This design was run with a modified .lib file in place of the original IHP SG13G2 PDK's. Gate delays, capacitances and power were changed (see the excerpt below), so these are not the results of the original IHP SG13G2. The PDK's .lef, .gds and wire RC files are unchanged.

$ cat src/rtl/ext_shift_unit.sv
// -----------------------------------------------------------------------------
// ext_shift_unit
//
// Immediate extender followed by an iterative shifter. An IN_W-bit field is
// extended to OUT_W bits (zero, sign, upper-placement or ones-fill) and then
// optionally shifted left, logical-right or arithmetic-right by a run-time
// amount, STEP bits per clock. One registered result, start/done handshake.
//
// Parameters
//   IN_W     width of the input field (1 <= IN_W <= OUT_W)
//   OUT_W    result width
//   SHAMT_W  shift-amount width, clog2(OUT_W)
//   STEP     bits shifted per clock (1 <= STEP <= OUT_W-1)
//
// Ports
//   clk       clock, all state on the rising edge
//   rst_n     synchronous active-low reset
//   start     request, sampled only while busy=0
//   in_data   field to extend
//   ext_mode  00 zero, 01 sign, 10 upper placement, 11 ones-fill
//   sh_op     00 none, 01 SLL, 10 SRL, 11 SRA
//   shamt     shift amount (ignored when sh_op=00)
//   busy      high while a shift is in progress
//   done      one-cycle pulse when out_data takes a new result
//   out_data  registered result, held until the next done
// -----------------------------------------------------------------------------
module ext_shift_unit #(
    parameter int IN_W    = 16,
    parameter int OUT_W   = 32,
    parameter int SHAMT_W = 5,
    parameter int STEP    = 1
) (
    input  logic               clk,
    input  logic               rst_n,
    input  logic               start,
    input  logic [IN_W-1:0]    in_data,
    input  logic [1:0]         ext_mode,
    input  logic [1:0]         sh_op,
    input  logic [SHAMT_W-1:0] shamt,
    output logic               busy,
    output logic               done,
    output logic [OUT_W-1:0]   out_data
);

    localparam logic [1:0] OP_NONE = 2'b00;
    localparam logic [1:0] OP_SLL  = 2'b01;
    localparam logic [1:0] OP_SRL  = 2'b10;
    localparam logic [1:0] OP_SRA  = 2'b11;

    localparam logic [SHAMT_W-1:0] STEP_C = SHAMT_W'(STEP);

    typedef enum logic {
        IDLE  = 1'b0,
        SHIFT = 1'b1
    } state_t;

    state_t state_reg;
    state_t state_next;

    logic [OUT_W-1:0]   acc_reg;
    logic [SHAMT_W-1:0] cnt_reg;
    logic [1:0]         op_reg;
    logic [OUT_W-1:0]   out_reg;
    logic               done_reg;

    logic [OUT_W-1:0]   ext_value;
    logic [SHAMT_W-1:0] eff_n;
    logic [SHAMT_W-1:0] step_amt;
    logic [SHAMT_W-1:0] cnt_rem;
    logic [OUT_W-1:0]   shifted;

    logic load_direct;
    logic load_acc;
    logic finish;

    // -------------------------------------------------------------------------
    // Extension. With IN_W == OUT_W there is nothing to pad, so every mode
    // passes the field through unchanged.
    // -------------------------------------------------------------------------
    generate
        if (IN_W == OUT_W) begin : g_ext_pass
            logic unused_ext_mode;
            assign unused_ext_mode = ^ext_mode;
            always_comb begin
                ext_value = in_data;
            end
        end else begin : g_ext_pad
            localparam int PAD = OUT_W - IN_W;
            always_comb begin
                ext_value = {{PAD{1'b0}}, in_data};
                case (ext_mode)
                    2'b00:   ext_value = {{PAD{1'b0}}, in_data};
                    2'b01:   ext_value = {{PAD{in_data[IN_W-1]}}, in_data};
                    2'b10:   ext_value = {in_data, {PAD{1'b0}}};
                    default: ext_value = {{PAD{1'b1}}, in_data};
                endcase
            end
        end
    endgenerate

    // A request with no shift operation completes directly from IDLE.
    assign eff_n = (sh_op == OP_NONE) ? '0 : shamt;

    // -------------------------------------------------------------------------
    // One shift stage: move by min(STEP, remaining count). The last stage may
    // be shorter than STEP when the amount is not a multiple of it.
    // -------------------------------------------------------------------------
    always_comb begin
        step_amt = (cnt_reg < STEP_C) ? cnt_reg : STEP_C;
        cnt_rem  = cnt_reg - step_amt;
        shifted  = acc_reg;
        case (op_reg)
            OP_SLL:  shifted = acc_reg << step_amt;
            OP_SRL:  shifted = acc_reg >> step_amt;
            OP_SRA:  shifted = $unsigned($signed(acc_reg) >>> step_amt);
            default: shifted = acc_reg;
        endcase
    end

    // -------------------------------------------------------------------------
    // FSM: state register
    // -------------------------------------------------------------------------
    always_ff @(posedge clk) begin
        if (!rst_n) begin
            state_reg <= IDLE;
        end else begin
            state_reg <= state_next;
        end
    end

    // -------------------------------------------------------------------------
    // FSM: next-state logic
    // -------------------------------------------------------------------------
    always_comb begin
        state_next = state_reg;
        case (state_reg)
            IDLE: begin
                if (start && (eff_n != '0)) begin
                    state_next = SHIFT;
                end
            end
            SHIFT: begin
                if (cnt_rem == '0) begin
                    state_next = IDLE;
                end
            end
            default: state_next = IDLE;
        endcase
    end

    // -------------------------------------------------------------------------
    // FSM: outputs and datapath controls
    // -------------------------------------------------------------------------
    always_comb begin
        busy        = 1'b0;
        load_direct = 1'b0;
        load_acc    = 1'b0;
        finish      = 1'b0;
        case (state_reg)
            IDLE: begin
                load_direct = start && (eff_n == '0);
                load_acc    = start && (eff_n != '0);
            end
            SHIFT: begin
                busy   = 1'b1;
                finish = (cnt_rem == '0);
            end
            default: ;
        endcase
    end

    // -------------------------------------------------------------------------
    // Datapath registers. start is only honoured in IDLE, so a request that
    // arrives mid-shift cannot disturb acc/cnt/op.
    // -------------------------------------------------------------------------
    always_ff @(posedge clk) begin
        if (!rst_n) begin
            acc_reg  <= '0;
            cnt_reg  <= '0;
            op_reg   <= OP_NONE;
            out_reg  <= '0;
            done_reg <= 1'b0;
        end else begin
            done_reg <= load_direct || finish;
            if (load_direct) begin
                out_reg <= ext_value;
            end
            if (load_acc) begin
                acc_reg <= ext_value;
                cnt_reg <= eff_n;
                op_reg  <= sh_op;
            end else if (state_reg == SHIFT) begin
                acc_reg <= shifted;
                cnt_reg <= cnt_rem;
            end
            if (finish) begin
                out_reg <= shifted;
            end
        end
    end

    assign done     = done_reg;
    assign out_data = out_reg;

endmodule

$ cat config.mk
export PLATFORM = ihp-sg13g2
export DESIGN_NAME = ext_shift_unit
export DESIGN_NICKNAME = d
export VERILOG_FILES = /design/src/rtl/ext_shift_unit.sv
export SDC_FILE = /design/constraint.sdc
export NUM_CORES = 1
export LEC_CHECK = 0
export ABC_AREA = 1
export BUFFER_PORTS_ARGS = -buffer_cell sg13g2_buf_2
export CAP_MARGIN = 5
export CORE_AREA = 17 17 192 108
export CTS_CLUSTER_DIAMETER = 50
export DETAILED_ROUTE_END_ITERATION = 6
export DIE_AREA = 0 0 209 125
export GPL_TIMING_DRIVEN = 0
export LIB_FILES = /design/modified/sg13g2_stdcell_typ_1p20V_25C.lib
export PLACE_DENSITY_LB_ADDON = 0.3
export SLEW_MARGIN = 0
export SYNTH_ARGS = -nofsm -noshare
export SYNTH_HDL_FRONTEND = slang
export SYNTH_SLANG_ARGS = --single-unit
$ cat constraint.sdc
create_clock -name clk -period 5.1 [get_ports clk]
set_clock_uncertainty 0.1 [all_clocks]
set_input_delay 0.51 -clock clk [delete_from_list [all_inputs] [get_ports clk]]
set_output_delay 0.51 -clock clk [all_outputs]
set_load 0.01 [all_outputs]
$ cat ihp-sg13g2_excerpts/config.mk
# From ihp-sg13g2/config.mk (excerpt)
# The design's config.mk overrides what is set with ?=.
export DONT_USE_CELLS += \
sg13g2_lgcp_1 \
sg13g2_sighold \
sg13g2_slgcp_1 \
sg13g2_dfrbp_2
export IO_PLACER_V ?= Metal2
export IO_PLACER_H ?= Metal3
export CORE_MARGIN ?= 17.5
export PLACE_DENSITY ?= 0.65
export MIN_ROUTING_LAYER    ?= Metal2
export MAX_ROUTING_LAYER    ?= Metal5
$ cat ihp-sg13g2_excerpts/tech.lef
# From ihp-sg13g2/lef/sg13g2_tech.lef (excerpt)
LAYER Metal1
  TYPE ROUTING ;
  DIRECTION HORIZONTAL ;
  PITCH 0.42 ;
  WIDTH 0.16 ;
END Metal1
LAYER Metal2
  TYPE ROUTING ;
  DIRECTION VERTICAL ;
  PITCH 0.48 ;
  WIDTH 0.20 ;
END Metal2
LAYER Metal3
  TYPE ROUTING ;
  DIRECTION HORIZONTAL ;
  PITCH 0.42 ;
  WIDTH 0.20 ;
END Metal3
LAYER Metal4
  TYPE ROUTING ;
  DIRECTION VERTICAL ;
  PITCH 0.48 ;
  WIDTH 0.20 ;
END Metal4
LAYER Metal5
  TYPE ROUTING ;
  DIRECTION HORIZONTAL ;
  PITCH 0.42 ;
  WIDTH 0.20 ;
END Metal5
# From ihp-sg13g2/lef/sg13g2_stdcell.lef (excerpt)
SITE CoreSite
  CLASS CORE ;
  SIZE 0.48 BY 3.78 ;
END CoreSite
$ cat ihp-sg13g2_excerpts/setRC.tcl
# From ihp-sg13g2/setRC.tcl (excerpt)
# kohm/um and pF/um, for estimates until the routed wires are extracted.
set_layer_rc -layer Metal2 -resistance 2.53519E-03 -capacitance 1.69121E-04
set_layer_rc -layer Metal3 -resistance 1.54329E-03 -capacitance 1.82832E-04
set_layer_rc -layer Metal4 -resistance 6.31424E-04 -capacitance 1.66454E-04
set_layer_rc -layer Metal5 -resistance 6.84051E-04 -capacitance 8.57431E-05
set_wire_rc -signal -resistance 2.07259E-03 -capacitance 1.73072E-04
set_wire_rc -clock -resistance 2.48603E-03 -capacitance 1.44812E-04
$ cat ihp-sg13g2_excerpts/modified/cells.lib
/* modified .lib (not the original values) */
/* Excerpt of the modified library that the flow read. It holds, for a selection of cell families,
   the type with the most total area after synthesis of the first run. Some cells of the worst setup
   path after layout of the first run are included. Some of that path's arcs have their delay table,
   with only the index points near the path's slews and loads. The other tables are samples, cut to
   their first index points. Other cells, attributes and tables are omitted. */
/* /design/modified/sg13g2_stdcell_typ_1p20V_25C.lib (modified) */
library (sg13g2_stdcell_typ_1p20V_25C) {
  delay_model : table_lookup;
  capacitive_load_unit (1,pf);
  leakage_power_unit : "1pW";
  time_unit : "1ns";
  voltage_unit : "1V";
  input_threshold_pct_fall : 50;
  input_threshold_pct_rise : 50;
  nom_voltage : 1.2;
  output_threshold_pct_fall : 50;
  output_threshold_pct_rise : 50;
  slew_lower_threshold_pct_fall : 20;
  slew_lower_threshold_pct_rise : 20;
  slew_upper_threshold_pct_fall : 80;
  slew_upper_threshold_pct_rise : 80;
  power_lut_template (POWER_7x7ds1) {
    variable_1 : input_transition_time;
    variable_2 : total_output_net_capacitance;
  }
  lu_table_template (TIMING_DELAY_7x7ds1) {
    variable_1 : input_net_transition;
    variable_2 : total_output_net_capacitance;
  }
  power_lut_template (passive_POWER_7x1ds1) {
    variable_1 : input_transition_time;
  }
  cell (sg13g2_a21oi_1) {
    area : 9.072;
    cell_leakage_power : 46.9356;
    pin (Y) {
      direction : "output";
      function : "!((A1*A2)+B1)";
      timing () {
        related_pin : "A2";
        timing_sense : negative_unate;
        timing_type : combinational;
        cell_rise (TIMING_DELAY_7x7ds1) {
          index_1 ("0.0186, 0.0966, 0.174");
          index_2 ("0.001, 0.0234, 0.039");
          values ( \
            "0.048352, 0.164077, 0.243582", \
            "0.0731496, 0.193281, 0.27291", \
            "0.0881197, 0.217779, 0.298175" \
          );
        }
      }
      internal_power () {
        related_pin : "B1";
        rise_power (POWER_7x7ds1) {
          index_1 ("0.0186, 0.0966, 0.174");
          index_2 ("0.001, 0.0234");
          values ( \
            "0.00246935, 0.00296204", \
            "0.0024039, 0.00268801", \
            "0.00257347, 0.00260372" \
          );
        }
      }
    }
    pin (A1) {
      direction : "input";
      capacitance : 0.00328517;
      rise_capacitance : 0.00325465;
      fall_capacitance : 0.00331569;
    }
    pin (A2) {
      direction : "input";
      capacitance : 0.00332394;
      rise_capacitance : 0.00337444;
      fall_capacitance : 0.00327344;
    }
    pin (B1) {
      direction : "input";
      capacitance : 0.00313734;
      rise_capacitance : 0.00321419;
      fall_capacitance : 0.00306049;
    }
  }
  cell (sg13g2_buf_1) {
    area : 7.2576;
    cell_leakage_power : 60.6744;
    pin (X) {
      direction : "output";
      function : "A";
    }
    pin (A) {
      direction : "input";
      capacitance : 0.00264817;
      rise_capacitance : 0.00268249;
      fall_capacitance : 0.00261384;
    }
  }
  cell (sg13g2_buf_4) {
    area : 14.5152;
    pin (X) {
      direction : "output";
      function : "A";
      timing () {
        related_pin : "A";
        timing_sense : positive_unate;
        timing_type : combinational;
        cell_fall (TIMING_DELAY_7x7ds1) {
          index_1 ("0.0186, 0.0966");
          index_2 ("0.001, 0.0936, 0.156");
          values ( \
            "0.104282, 0.211499, 0.270639", \
            "0.166741, 0.275642, 0.335044" \
          );
        }
      }
    }
    pin (A) {
      direction : "input";
      capacitance : 0.00433152;
      rise_capacitance : 0.00451526;
      fall_capacitance : 0.00414778;
    }
  }
  cell (sg13g2_dfrbpq_1) {
    area : 48.9888;
    cell_leakage_power : 265.468;
    pin (Q) {
      direction : "output";
      function : "IQ";
      timing () {
        related_pin : "CLK";
        timing_sense : non_unate;
        timing_type : rising_edge;
        cell_rise (TIMING_DELAY_7x7ds1) {
          index_1 ("0.0186, 0.0966");
          index_2 ("0.001, 0.0234");
          values ( \
            "0.203206, 0.288023", \
            "0.252048, 0.337613" \
          );
        }
      }
    }
    pin (CLK) {
      direction : "input";
      capacitance : 0.00274198;
      rise_capacitance : 0.00293966;
      fall_capacitance : 0.00251136;
      internal_power () {
        rise_power (passive_POWER_7x1ds1) {
          index_1 ("0.0186, 0.0966");
          values ( \
            "0.0138085, 0.0133256" \
          );
        }
      }
    }
    pin (D) {
      direction : "input";
      capacitance : 0.00140542;
      rise_capacitance : 0.00139543;
      fall_capacitance : 0.00141542;
    }
    pin (RESET_B) {
      direction : "input";
      capacitance : 0.00503579;
      rise_capacitance : 0.00504562;
      fall_capacitance : 0.0050276;
    }
    ff (IQ,IQN) {
      clear : "RESET_B'";
      clocked_on : "CLK";
      next_state : "D";
    }
  }
  cell (sg13g2_inv_1) {
    area : 5.4432;
    cell_leakage_power : 25.2013;
    pin (Y) {
      direction : "output";
      function : "!(A)";
      internal_power () {
        related_pin : "A";
        rise_power (POWER_7x7ds1) {
          index_1 ("0.0186, 0.0966, 0.174");
          index_2 ("0.001, 0.0234");
          values ( \
            "0.00104768, 0.00134725", \
            "0.00104736, 0.00118049", \
            "0.00117397, 0.00114205" \
          );
        }
      }
    }
    pin (A) {
      direction : "input";
      capacitance : 0.00324022;
      rise_capacitance : 0.0032987;
      fall_capacitance : 0.00318175;
    }
  }
  cell (sg13g2_inv_2) {
    area : 7.2576;
    pin (Y) {
      direction : "output";
      function : "!(A)";
      timing () {
        related_pin : "A";
        timing_sense : negative_unate;
        timing_type : combinational;
        cell_fall (TIMING_DELAY_7x7ds1) {
          index_1 ("0.0186, 0.0966");
          index_2 ("0.001, 0.0468");
          values ( \
            "0.0155725, 0.0645002", \
            "0.0307963, 0.105524" \
          );
        }
      }
    }
    pin (A) {
      direction : "input";
      capacitance : 0.00641261;
      rise_capacitance : 0.00652733;
      fall_capacitance : 0.00629789;
    }
  }
  cell (sg13g2_nand2_1) {
    area : 7.2576;
    cell_leakage_power : 51.9972;
    pin (Y) {
      direction : "output";
      function : "!(A*B)";
      timing () {
        related_pin : "A";
        timing_sense : negative_unate;
        timing_type : combinational;
        cell_rise (TIMING_DELAY_7x7ds1) {
          index_1 ("0.0186, 0.0966");
          index_2 ("0.001, 0.0234");
          values ( \
            "0.0281703, 0.107707", \
            "0.0541949, 0.160596" \
          );
        }
      }
    }
    pin (A) {
      direction : "input";
      capacitance : 0.00294365;
      rise_capacitance : 0.00298619;
      fall_capacitance : 0.0029011;
    }
    pin (B) {
      direction : "input";
      capacitance : 0.00303768;
      rise_capacitance : 0.00315795;
      fall_capacitance : 0.0029174;
    }
  }
  cell (sg13g2_nor2_1) {
    area : 7.2576;
    cell_leakage_power : 50.5833;
    pin (Y) {
      direction : "output";
      function : "!(A+B)";
    }
    pin (A) {
      direction : "input";
      capacitance : 0.00395288;
      rise_capacitance : 0.00391583;
      fall_capacitance : 0.00398993;
    }
    pin (B) {
      direction : "input";
      capacitance : 0.00379478;
      rise_capacitance : 0.0038906;
      fall_capacitance : 0.00369894;
    }
  }
  cell (sg13g2_nor2_2) {
    area : 10.8864;
    pin (Y) {
      direction : "output";
      function : "!(A+B)";
      timing () {
        related_pin : "B";
        timing_sense : negative_unate;
        timing_type : combinational;
        cell_rise (TIMING_DELAY_7x7ds1) {
          index_1 ("0.0186, 0.0966, 0.174");
          index_2 ("0.039, 0.0648, 0.108");
          values ( \
            "0.237759, 0.360408, 0.565118", \
            "0.295077, 0.418585, 0.623876", \
            "0.348377, 0.475287, 0.681199" \
          );
        }
      }
    }
    pin (A) {
      direction : "input";
      capacitance : 0.00754432;
      rise_capacitance : 0.00748488;
      fall_capacitance : 0.00760375;
    }
    pin (B) {
      direction : "input";
      capacitance : 0.00728562;
      rise_capacitance : 0.00747646;
      fall_capacitance : 0.00709476;
    }
  }
  cell (sg13g2_o21ai_1) {
    area : 9.072;
    cell_leakage_power : 63.32;
    pin (Y) {
      direction : "output";
      function : "!((A1+A2)*B1)";
      timing () {
        related_pin : "A1";
        timing_sense : negative_unate;
        timing_type : combinational;
        cell_rise (TIMING_DELAY_7x7ds1) {
          index_1 ("0.0186, 0.0966");
          index_2 ("0.001, 0.0234, 0.039");
          values ( \
            "0.0875624, 0.292951, 0.433589", \
            "0.124906, 0.335402, 0.47641" \
          );
        }
      }
    }
    pin (A1) {
      direction : "input";
      capacitance : 0.00380985;
      rise_capacitance : 0.00391452;
      fall_capacitance : 0.00370518;
    }
    pin (A2) {
      direction : "input";
      capacitance : 0.00377488;
      rise_capacitance : 0.00398612;
      fall_capacitance : 0.00356364;
    }
    pin (B1) {
      direction : "input";
      capacitance : 0.00362688;
      rise_capacitance : 0.00372857;
      fall_capacitance : 0.00352519;
    }
  }
  cell (sg13g2_tiehi) {
    area : 7.2576;
    cell_leakage_power : 27.8717;
    pin (L_HI) {
      direction : "output";
      function : "1";
    }
  }
}
# results with the modified .lib
# Yosys cells after proc, flatten, opt, wreduce, memory -nomap -nowiden
# Cells that the tools add are included.
# Widths: inputs -> output; s select.
# word_totals
reg_bits,73
latch_bits,0
ram_bits,0
romBits,0
inputBits,28
out_inout_bits,34
n_memories,0
# op_classes
addsub,1
n_mul,0
n_div,0
n_lt_le_gt_ge,1
n_eq_ne,5
shift,3
muxes,17
n_bitwise,1
n_reduce_logical,10
# ops
cell,n
$pmux 32 s3,2
$mux 32,4
$shl 32x5->32,1
$shr 32x5->32,1
$sshr 32x5->32,1
$mux 5,4
$logic_not 5->1,2
$eq 2x2->1 const B,3
$mux 1,6
$lt 5x1->1 const B,1
$reduce_bool 5->1,1
$sub 5x5->5,1
$eq 2x1->1 const B,2
$logic_not 2->1,2
$reduce_bool 2->1,2
$logic_and 1x1->1,2
$pmux 1 s2,1
$logic_or 1x1->1,1
$not 1->1,1

# Longest topological paths before layout
# Gate-level depths: netlist of the first run.
# logic_depth
word_depth,7
mapped_depth,12
mapped_depth_nobuf,11

# Worst setup path after synthesis of the first run
# OpenSTA, ideal clock, no wires.
# synth_timing
path_type,input to register
start,input sh_op[0]
end,register cnt_reg[0]
arrival_time_ns,1.637
t_required_ns,4.836
slack_ns,3.199
stages,11
cell_sequence,inv_2 -> nand2_2 -> inv_4 -> a21oi_2 -> a21oi_2 -> a21oi_2 -> buf_4 -> nor2_2 -> buf_8 -> nand2_2 -> a21oi_2
# synth_via
elab_chain_len,6
# synth_lines
element,line,source
from (decl),38,"input logic [1:0] sh_op,"
$logic_not 2->1 *,102,assign eff_n = (sh_op == OP_NONE) ? '0 : shamt;
$mux 5 *,102,
$reduce_bool 5->1,162,load_acc = start && (eff_n != '0);
$logic_and 1x1->1,162,
$mux 1,159,case (state_reg)
$mux 5 or $reduce_bool 2->1 (tied branches),-,
to (signal assigned),190,cnt_reg <= eff_n;
to (signal assigned),194,cnt_reg <= cnt_rem;
to (decl),61,logic [SHAMT_W-1:0] cnt_reg;
# Mark *: on every way between the ends. The rest lies on a longest branch, timed or not.
# A chain may end at the register's enable or synchronous reset.

# Worst setup path after layout of the first run
# layout_timing
start,register state_reg
end,register acc_reg[13]
# layout_via
elab_chain_len,2
# layout_lines
element,line,source
from (decl),57,state_t state_reg;
from (signal assigned),127,state_reg <= state_next;
$mux 1,159,
$mux 32 or $reduce_bool 2->1 (tied branches),-,
to (signal assigned),189,acc_reg <= ext_value;
to (signal assigned),193,acc_reg <= shifted;
to (decl),60,logic [OUT_W-1:0] acc_reg;
# Parallel ways exist; a longest one is shown, timed or not.

# Cells and area after synthesis of the first run, for the excerpt's cell types
# synth_cell_usage
cell_type,n,area_um2
dfrbpq_1,73,3576.2
a21oi_1,204,1850.7
inv_1,207,1126.7
nand2_1,144,1045.1
buf_1,31,225.0
nor2_1,25,181.4
o21ai_1,17,154.2
buf_4,5,72.6
inv_2,2,14.5
nor2_2,1,10.9
tiehi,1,7.3
types not in the excerpt (10),128,1546.4
total,838,9811.0

# Slew, load and delay along the final worst setup path of the first run
# With extracted wires. A load is pins plus wire; the timer also models wire resistance, so a delay can differ from the table's value at that load.
# layout_path_start
path_type,register to register
launch_clk_at_ns,0.5731
# layout_arcs
cell_type,arc,edges,wire_delay_in_ns,input_transition_ns,load_pF,cell_delay_ns
dfrbpq_1,CLK to Q,rise to rise,0.0000,0.0594,0.0164,0.2872
buf_8,A to X,rise to rise,0.0002,0.0971,0.0577,0.1940
inv_2,A to Y,rise to fall,0.0002,0.0720,0.0330,0.0720
nand2_1,A to Y,fall to rise,0.0002,0.0606,0.0114,0.0857
a21oi_2,B1 to Y,rise to fall,0.0001,0.0758,0.0073,0.0391
buf_4,A to X,fall to fall,0.0001,0.0434,0.0300,0.1578
nor2_2,B to Y,fall to rise,0.0002,0.0617,0.0604,0.3711
buf_8,A to X,rise to rise,0.0007,0.4263,0.0262,0.3011
buf_1,A to X,rise to rise,0.0004,0.0732,0.0732,0.4629
a21oi_2,A1 to Y,rise to fall,0.0005,0.5032,0.0090,0.1377
a21oi_1,A2 to Y,fall to rise,0.0001,0.1001,0.0065,0.1035
# layout_capture
arrival_time_ns,2.7880
t_required_ns,5.4054
slack_ns,2.6174

# results with the modified .lib
==> key figures, run 1 <==
Floorplan
  • Die height: roughly 130 um
  • # Taps: 0
  • Initial core utilization: between 60% and 70%
  • Die width: around 210 um
  • Core Area: about 15000 um2
  • Row count: 23
  • Die area: roughly 26000 um2
  • Top Ports: between 60 and 70

Global route
  • Grt total ovfl: 0
  • GRT Total Usage: a little over an eighth
  • First-pass GRT wire length: 39700 um
  • Initial antenna violation count: 0
  • Largest net degree at the start of global routing: 17
  • Number of global-route vias before repair: ~6k

Route
  • 1st-iter DRT viols: approximately 570
  • Post-route ant nets: 0
  • Drt wl/cell: approximately 24 um
  • Via density per instance: around 6.0
  • Pre-Repair DR Iteration Count: 6
  • Vias: roughly 6.3k
  • Metal3 wire length: about 12000 um
  • Residual DRC: 0
  • Routed length on Metal2: around 11000 um
  • WL Metal4: 2400 um
  • DRT Wirelength: ~25000 um

STA
  • Setup violators final: 0
  • Fin Setup TNS: 0 ns
  • Max frequency: ~400 MHz
  • Period minus WS final: about 2.5 ns
  • Worst slew margin: between 70% and 80%
  • Final-report hold violation count: 0
  • Pins over their fanout limit: 1
  • Final worst-path cycle share: between 40% and 50%
  • Slew Limit Fails: 0
  • RSZ-0062 raised after global routing: no
  • Worst Tran Pin Value: about 0.51 ns

Place
  • Port Buffer Count: ~60
  • Placer Congestion: between 0.5 and 0.6
  • Post-DP HPWL: 20500 um
  • Placed cells: between 1k and 1.5k

Power
  • Worst IR Drop VDD: around 8.4 mV
  • Pwr/cell area: ~180 nW/um2
  • Total Power: about 2.2 mW
  • LEAKAGE: around 130 nW

Critical path
  • CP max stage cell: buf_1
  • Crit Path Class: reg -> reg
  • CP Capture Type: flop
  • Critical Path AT: approximately 2.8 ns
  • Max stage delay on crit path: 0.46 ns
  • Critical R2R Launch: state_reg$_SDFF_PN0_
  • Maximum fanout along the worst path: 8
  • Worst path cell trace: buf_8 -> inv_2 -> nand2_1 -> a21oi_2 -> buf_4 -> nor2_2 -> buf_8 -> buf_1 -> a21oi_2 -> a21oi_1
  • Crit path launch: state_reg$_SDFF_PN0_
  • Startpoint Class: flop
  • Critical path required time: between 5 and 6 ns

Synthesis
  • Area of the mapped netlist: a little under 10000 um2
  • Synth unique cells: 21
  • Synth area leaders: dfrbpq_1, a21oi_1, inv_1
  • Share of the synthesized area in the top cell type: a little over a third
  • Count leader, synth: inv_1
  • Synth Flop Type: dfrbpq_1
  • Most frequent cells after synthesis: inv_1, a21oi_1, nand2_1
  • Syn Area/Cell: 11.7 um2
  • Synth Warn #: 1
  • Seq/Total Area, Yosys: 36.5%
  • Synth area leader: dfrbpq_1
  • Syn Inst Count: approximately 840
  • Yosys reg bits: 73

Final layout
  • Share of cells above drive strength 1: 14.2%
  • Register area: approximately 3600 um2
  • N_diodes: 0
  • Final Non-Filler Cells: approximately 1.0k
  • Multi-input gate area: between 4000 and 5000 um2
  • Final nets: 1069
  • Utilization after layout: 79.5%
  • Fill count: approximately 680
  • Area grow syn2layout: 23.0%

Clock tree
  • Clock Sinks: 73
  • H-tree depth: 4
  • Clock Latency Late Sink: around 0.58 ns
  • CTS tree: built
  • CTS Hold Bufs: 0
  • Max clock buf depth: 2
  • CTS resizes: 0
  • Cts bufs inserted: 17
  • Reg clk slew, reported paths: roughly 0.06 ns
  • Post-CTS Setup Inserts: 0
  • CTS root buf: buf_8

Worst hold path
  • Hold Crit Start: shamt[4]
  • HP Class: in -> reg

Run status
  • Status: finished, violations left
  • Violations in the final reports: fanout limit

Run
  • Max-cap viol count: 0
[worst paths after layout]
check	end	slack [ns]	depth (start not counted)
setup / recovery	acc_reg[13]$_SDFFE_PN0P_	2.62	10
hold / removal	cnt_reg[4]$_SDFFE_PN0P_	0.11	3
setup reg to reg	acc_reg[13]$_SDFFE_PN0P_	2.62	10
hold reg to reg	cnt_reg[0]$_SDFFE_PN0P_	0.30	2
[worst max-delay path, delay by kind of cell, from the launching register on]
kind	cells	cell delay, ns
buffers and inverters	5	1.18
AO/OA/AOI/OAI	3	0.28
AND/OR/NAND/NOR	2	0.46
flip-flops	1	0.29
[report_power, final]
part	internal (mW)	switching, mW	total [mW]
logic	0.119	0.229	0.348
clock network	0.621	0.216	0.837
registers	1.02	0.0233	1.05
total	1.76	0.468	2.23
[cell type report]
cell class              instances  share of cell area, %
repair buffers                112                   7.65
inverters                     211                   9.63
multi-input cells             500                   37.6
flip-flops and latches         73                   29.6
clock buffers                  24                   6.73
tie cells                      73                   4.39
plain buffers                  53                   4.34
[stage by stage]
stage	cell area (um2)	worst slack (ns)	hold WS, ns
2_1_floorplan	10300	3.20	0.242
3_3_place_gp	10900	2.88	0.261
3_5_place_dp	11300	2.34	0.273
4_1_cts	12100	2.66	0.0787
5_1_grt	12100	2.47	0.0825
6_report	12100	2.62	0.106
[layer usage]
layer | global-route usage [%] | share of wire, % | vias to the layer above
Metal5 | 0 | 0.39 | -
Metal4 | 1.01 | 9.4 | 17
Metal2 | 31.7 | 45 | 2792
Metal1 | - | - | 3076
Metal3 | 21.4 | 45 | 398
[cell families after synthesis]
kind of cell,after synthesis,synth area share [%]
buf+inv,264,17.2
simple gates,211,17.1
other cells,1,0.0740
flops,73,36.5
compound gates,289,29.2
[cells in the final DEF, fill, tap and decap left out]
cell type / netlist / routed
inv_1: 207 / 207
a21oi_1: 204 / 204
nand2_1: 144 / 144
buf_1: 31 / 82
buf_2: 12 / 80
dfrbpq_1: 73 / 73
tiehi: 1 / 73
a21oi_2: 34 / 34
a22oi_1: 34 / 34
nand4_1: 30 / 30
nor2_1: 25 / 25
o21ai_1: 17 / 17
buf_16: 0 / 16
nand3_1: 6 / 6
buf_8: 5 / 6
buf_4: 5 / 5
nand2_2: 3 / 3
inv_2: 2 / 2
inv_4: 2 / 2
nor2_2: 1 / 1
nand3b_1: 1 / 1
nor2b_1: 1 / 1
Power figures use the tool's default switching activity.
==> inputs of run 2 (changes only) <==
CORE_AREA = 17 17 199 112   (was 17 17 192 108)
DIE_AREA = 0 0 216 129   (was 0 0 209 125)
clock period = 2.6 ns   (was 5.1 ns; I/O delays follow)
# results with the modified .lib
==> run 2 against run 1 <==
Compared with the run above:
- the flow still finishes with violations (fanout limit)
- cell count rose by 0.67%
- combinational power rose by 100%
- worst hold slack got worse by 0.065 ns
- clock power rose by 96%
- critical path depth did not move
- power rose by 97%
- cell area rose by 0.99%
- non-clock buffer count rose by 7
- die area rose by 6.7%
- core utilization fell by 5.4 points
- sequential power rose by 95%
- via count fell by 1.7%
- critical endpoint is now acc_reg[14]$_SDFFE_PN0P_
- largest cell class unchanged
- highest routed layer unchanged
==> key figures, run 2 (synthesis gave the netlist of run 1 again) <==
Run status
  • Status: finished, violations left
  • Violations in the final reports: fanout limit

Final layout
  • Most common cell after layout, fill and taps aside: inv_1
  • Final nets: between 1k and 1.5k
  • Most frequent cells in the layout: inv_1, a21oi_1, nand2_1
  • N_diodes: 0
  • Area grow syn2layout: 24.2%
  • Share of cells above drive strength 1: ~14%

Critical path
  • Startpoint Class: flop
  • Crit Path Class: reg -> reg
  • Critical path required time: roughly 2.9 ns
  • Maximum fanout along the worst path: 8
  • Critical Path AT: about 2.6 ns
  • CP Capture Type: flop

Power
  • Worst IR Drop VDD: ~22 mV
  • Combinational Power Share: between 10% and 20%
  • Pwr/cell area: between 300 and 400 nW/um2
  • Clk pwr share: 37.4%
  • Sw frac: between 20% and 30%
  • Flop pwr share: approximately 47%
  • LEAKAGE: between 150 and 200 nW
  • Psw: between 0.9 and 1 mW
  • Cell internal pwr: 3.46 mW

Route
  • Vias: approximately 6.2k
  • 1st-iter DRT viols: around 550
  • WL Metal4: approximately 2100 um
  • Metal3 wire length: about 12000 um
  • Via density per instance: approximately 5.9
  • Residual DRC: 0
  • Drt wl/cell: ~24 um
  • Max Used Layer: Metal5
  • DRT Wirelength: 25700 um
  • Routed length on Metal2: 11100 um
  • Post-route ant nets: 0
  • Pre-Repair DR Iteration Count: 5

STA
  • Final worst-path cycle share: approximately 90%
  • Pins over their fanout limit: 1
  • RSZ-0062 raised after global routing: no
  • Fin Setup TNS: 0 ns
  • Slew Limit Fails: 0
  • Worst Tran Pin Value: 0.463 ns
  • Worst setup margin: roughly 0.27 ns
  • Setup violators final: 0
  • Worst slew margin: about 82%
  • Final-report hold violation count: 0
  • Max frequency: ~430 MHz
  • Period minus WS final: about 2.3 ns

Clock tree
  • Clock Latency Late Sink: a little under 0.6 ns
  • Max clock buf depth: 2
  • Clock Sinks: 73
  • H-tree depth: 4
  • Reg clk slew, reported paths: around 0.06 ns
  • CTS tree: built
  • CTS root buf: buf_8
  • Cts bufs inserted: 17
  • Post-CTS Setup Inserts: 0

Floorplan
  • Row count: 24
  • Die height: roughly 130 um
  • # Taps: 0
  • Core Area: around 16000 um2
  • Initial core utilization: between 50% and 60%
  • Top Ports: 62
  • Die width: approximately 220 um
  • Die area: 27900 um2

Place
  • Place WS: 0.0776 ns
  • Port Buffer Count: 61
  • Post-DP HPWL: between 20000 and 25000 um
  • Placer Congestion: 0.485

Global route
  • Largest net degree at the start of global routing: 17
  • First-pass GRT wire length: roughly 40000 um
  • Grt total ovfl: 0
  • Number of global-route vias before repair: around 6k
  • GRT Total Usage: between 10% and 20%
  • Initial antenna violation count: 0

Run
  • Max-cap viol count: 0

Worst hold path
  • HP Class: in -> reg
==> run 2: per-stage QoR <==
stage	power [mW]	instances	utilization [%]	area, um2	hold slack (ns)
floorplan	2.50	910	-	10300	0.242
global placement	2.67	971	66.1	10900	0.260
detailed placement	2.74	1022	68.4	11300	0.265
CTS	4.38	1053	74.0	12200	0.0152
global route	4.52	1053	74.1	12200	0.0311
finish	4.39	1053	74.1	12200	0.0404
==> run 2: power by group through the flow <==
stage                     registers (mW)  logic [mW]  clock network, mW
after CTS                           2.05       0.673               1.66
after floorplan                     2.08       0.427                  0
after detailed placement            2.08       0.660                  0
after global routing                2.05       0.755               1.71
after global placement              2.08       0.595                  0
final                               2.05       0.698               1.64
==> run 2: layout make-up <==
type / count / area (um2)
buffer: 53 / 524
clock buffer: 24 / 813
fill: 788 / 4270
inverter: 211 / 1160
multi-input combinational: 500 / 4540
sequential: 73 / 3580
tie: 73 / 530
timing repair buffer: 119 / 1040
==> run 2: repair_timing <==
| item | CTS | global route |
|---|---|---|
| resized for setup | 0 | 3 |
| setup endpoints to repair | 0 | 24 |
| hold buffers | 7 | 0 |
| endpoints found under the hold margin | 7 | 0 |
==> run 2: path summary, 6_finish.rpt <==
check                                 from                        to  slack, ns  depth (start not counted)
setup / recovery      state_reg$_SDFF_PN0_  acc_reg[14]$_SDFFE_PN0P_       0.27                         10
hold reg to reg   out_data[0]$_SDFFE_PN0P_  out_data[0]$_SDFFE_PN0P_       0.29                          2
setup reg to reg      state_reg$_SDFF_PN0_  acc_reg[14]$_SDFFE_PN0P_       0.27                         10
hold / removal                    sh_op[0]   cnt_reg[4]$_SDFFE_PN0P_       0.04                          5
==> run 2: critical path: stages, from the launching register on <==
cell	delay, ns
dfrbpq_1	0.29
buf_8	0.19
inv_2	0.08
nand2_1	0.09
a21oi_2	0.04
buf_4	0.18
nor2_2	0.37
buf_8	0.30
buf_2	0.33
a21oi_2	0.10
a21oi_1	0.08
==> run 2: layer usage <==
layer	up-vias	GRT usage [%]
Metal5	-	0
Metal4	27	0.539
Metal3	380	21.8
Metal2	2689	29.2
Metal1	3083	-
==> inputs of run 3 (changes only) <==
MAX_ROUTING_LAYER = Metal4   (was not set)
SLEW_MARGIN = not set   (was 0)
# results with the modified .lib
==> run 3 against run 2 <==
Compared with the run above:
- via count about the same
- fmax down 1.3%
- power up 0.13%
- the flow still finishes with violations (fanout limit)
- register-to-register slack worse by 0.03 ns
- worst setup slack worse by 0.030 ns
- first-iteration DRC count up 14%
- critical path depth unchanged
- routed wire length up 0.32%
==> key figures, run 3 (synthesis gave the netlist of run 1 again) <==
Final layout
  • Area grow syn2layout: 24.2%
  • Fill count: approximately 790
  • Most common cell after layout, fill and taps aside: inv_1
  • Final Non-Filler Cells: ~1.1k
  • Share of cells above drive strength 1: between 10% and 20%
  • N_diodes: 0
  • Utilization after layout: between 70% and 80%
  • Final nets: 1076
  • Most frequent cells in the layout: inv_1, a21oi_1, nand2_1

Clock tree
  • Clock Latency Late Sink: 0.58 ns
  • CTS root buf: buf_8
  • H-tree depth: 4
  • Clock Sinks: 73
  • CTS tree: built
  • Cts bufs inserted: 17
  • Reg clk slew, reported paths: ~0.06 ns
  • Max clock buf depth: 2

STA
  • Period minus WS final: 2.36 ns
  • Setup violators final: 0
  • Fin Setup TNS: 0 ns
  • Final worst-path cycle share: roughly 91%
  • Max frequency: approximately 420 MHz
  • Final-report hold violation count: 0
  • Slew Limit Fails: 0
  • Worst Tran Pin Value: around 0.46 ns
  • Worst slew margin: roughly 82%
  • Hold WS: between 0.03 and 0.04 ns
  • Pins over their fanout limit: 1
  • RSZ-0062 raised after global routing: no

Route
  • Pre-Repair DR Iteration Count: 5
  • Metal3 wire length: between 10000 and 15000 um
  • Via density per instance: 5.87
  • Post-route ant nets: 0
  • Vias: approximately 6.2k
  • DRT Wirelength: approximately 26000 um
  • Drt wl/cell: between 20 and 25 um
  • Routed length on Metal2: about 11000 um
  • 1st-iter DRT viols: ~630
  • WL Metal4: 2110 um
  • Residual DRC: 0

Global route
  • Initial antenna violation count: 0
  • Largest net degree at the start of global routing: 17
  • Grt total ovfl: 0
  • GRT Total Usage: 17.7%
  • First-pass GRT wire length: about 40000 um
  • Number of global-route vias before repair: about 6.1k

Floorplan
  • Die area: 27900 um2
  • Row count: 24
  • Die width: roughly 220 um
  • # Taps: 0
  • Initial core utilization: about three fifths
  • Core Area: around 16000 um2
  • Die height: around 130 um
  • Top Ports: between 60 and 70

Critical path
  • Crit Path Class: reg -> reg
  • Worst path cell trace: buf_8 -> inv_2 -> nand2_1 -> a21oi_2 -> buf_4 -> nor2_2 -> buf_8 -> buf_2 -> a21oi_2 -> a21oi_1
  • Crit path max-delay family: buffers and inverters
  • Maximum fanout along the worst path: 8
  • Max stage delay on crit path: approximately 0.38 ns
  • CP bufs+invs: 5
  • CP max stage cell: nor2_2
  • Startpoint Class: flop
  • Critical path required time: 2.91 ns
  • R2R Setup Slk: approximately 0.24 ns
  • Critical Path AT: 2.67 ns
  • CP Capture Type: flop

Power
  • Flop pwr share: approximately 47%
  • Pwr/cell area: 360 nW/um2
  • Psw: around 0.93 mW
  • LEAKAGE: between 150 and 200 nW
  • Sw frac: a little over a fifth
  • Cell internal pwr: 3.46 mW
  • Combinational Power Share: ~16%
  • Clk pwr share: between 30% and 40%
  • Worst IR Drop VDD: about 22 mV

Run
  • Max-cap viol count: 0

Run status
  • Violations in the final reports: fanout limit
  • Status: finished, violations left

Place
  • Post-DP HPWL: 20600 um
  • Placed cells: 1022
  • Placer Congestion: 0.599
  • Port Buffer Count: just over 60

Worst hold path
  • HP Class: in -> reg
==> run 3: cell counts in the layout (fill, tap and decap cells not counted) <==
No cell type changed its count.
==> run 3: final timing paths <==
| path | from | cells past startpoint | end |
|---|---|---|---|
| worst max-delay path | state_reg$_SDFF_PN0_ | 10 | acc_reg[14]$_SDFFE_PN0P_ |
| worst min-delay path | sh_op[0] | 5 | cnt_reg[4]$_SDFFE_PN0P_ |
| worst max register to register | state_reg$_SDFF_PN0_ | 10 | acc_reg[14]$_SDFFE_PN0P_ |
| worst min register to register | op_reg[0]$_SDFFE_PN0P_ | 2 | op_reg[0]$_SDFFE_PN0P_ |
==> run 3: cell type report <==
type / count / area, um2 / area share, %
buffer: 53 / 524 / 4.30
clock buffer: 24 / 813 / 6.67
multi-input combinational: 500 / 4540 / 37.3
timing repair buffer: 119 / 1040 / 8.56
sequential: 73 / 3580 / 29.3
tie: 73 / 530 / 4.35
inverter: 211 / 1160 / 9.54
==> run 3: per-stage QoR <==
step           power [mW]  worst slack (ns)  cell area, um2
2_1_floorplan        2.50             0.913           10300
3_3_place_gp         2.67             0.548           10900
3_5_place_dp         2.74            0.0776           11300
4_1_cts              4.38             0.102           12200
5_1_grt              4.52             0.127           12200
6_report             4.39             0.239           12200
==> run 3: metal layers <==
| metal | share of wire (%) | up-vias | global-route usage (%) |
|---|---|---|---|
| Metal5 | 0 | - | - |
| Metal4 | 8.2 | 0 | 0.707 |
| Metal3 | 48 | 384 | 21.8 |
| Metal2 | 44 | 2710 | 29.0 |
| Metal1 | - | 3086 | - |
==> run 3: what timing repair did <==
action,in CTS,in global routing
resized for setup,0,3
setup buffers,0,0
setup endpoints to repair,0,24
endpoints found under the hold margin,7,0
hold buffers,7,0
==> run 3: power by group through the flow <==
stage	Sequential, mW	Combinational (mW)	Clock [mW]
global route	2.05	0.755	1.71
CTS	2.05	0.673	1.66
floorplan	2.08	0.427	0
global placement	2.08	0.595	0
detailed placement	2.08	0.660	0
finish	2.05	0.699	1.64
==> run 3: worst reg2reg max path, stage by stage (launching register included) <==
cell and delay, ns:
dfrbpq_1 0.30, buf_8 0.20, inv_2 0.08, nand2_1 0.10, a21oi_2 0.04, buf_4 0.18
nor2_2 0.38, buf_8 0.30, buf_2 0.33, a21oi_2 0.10, a21oi_1 0.08
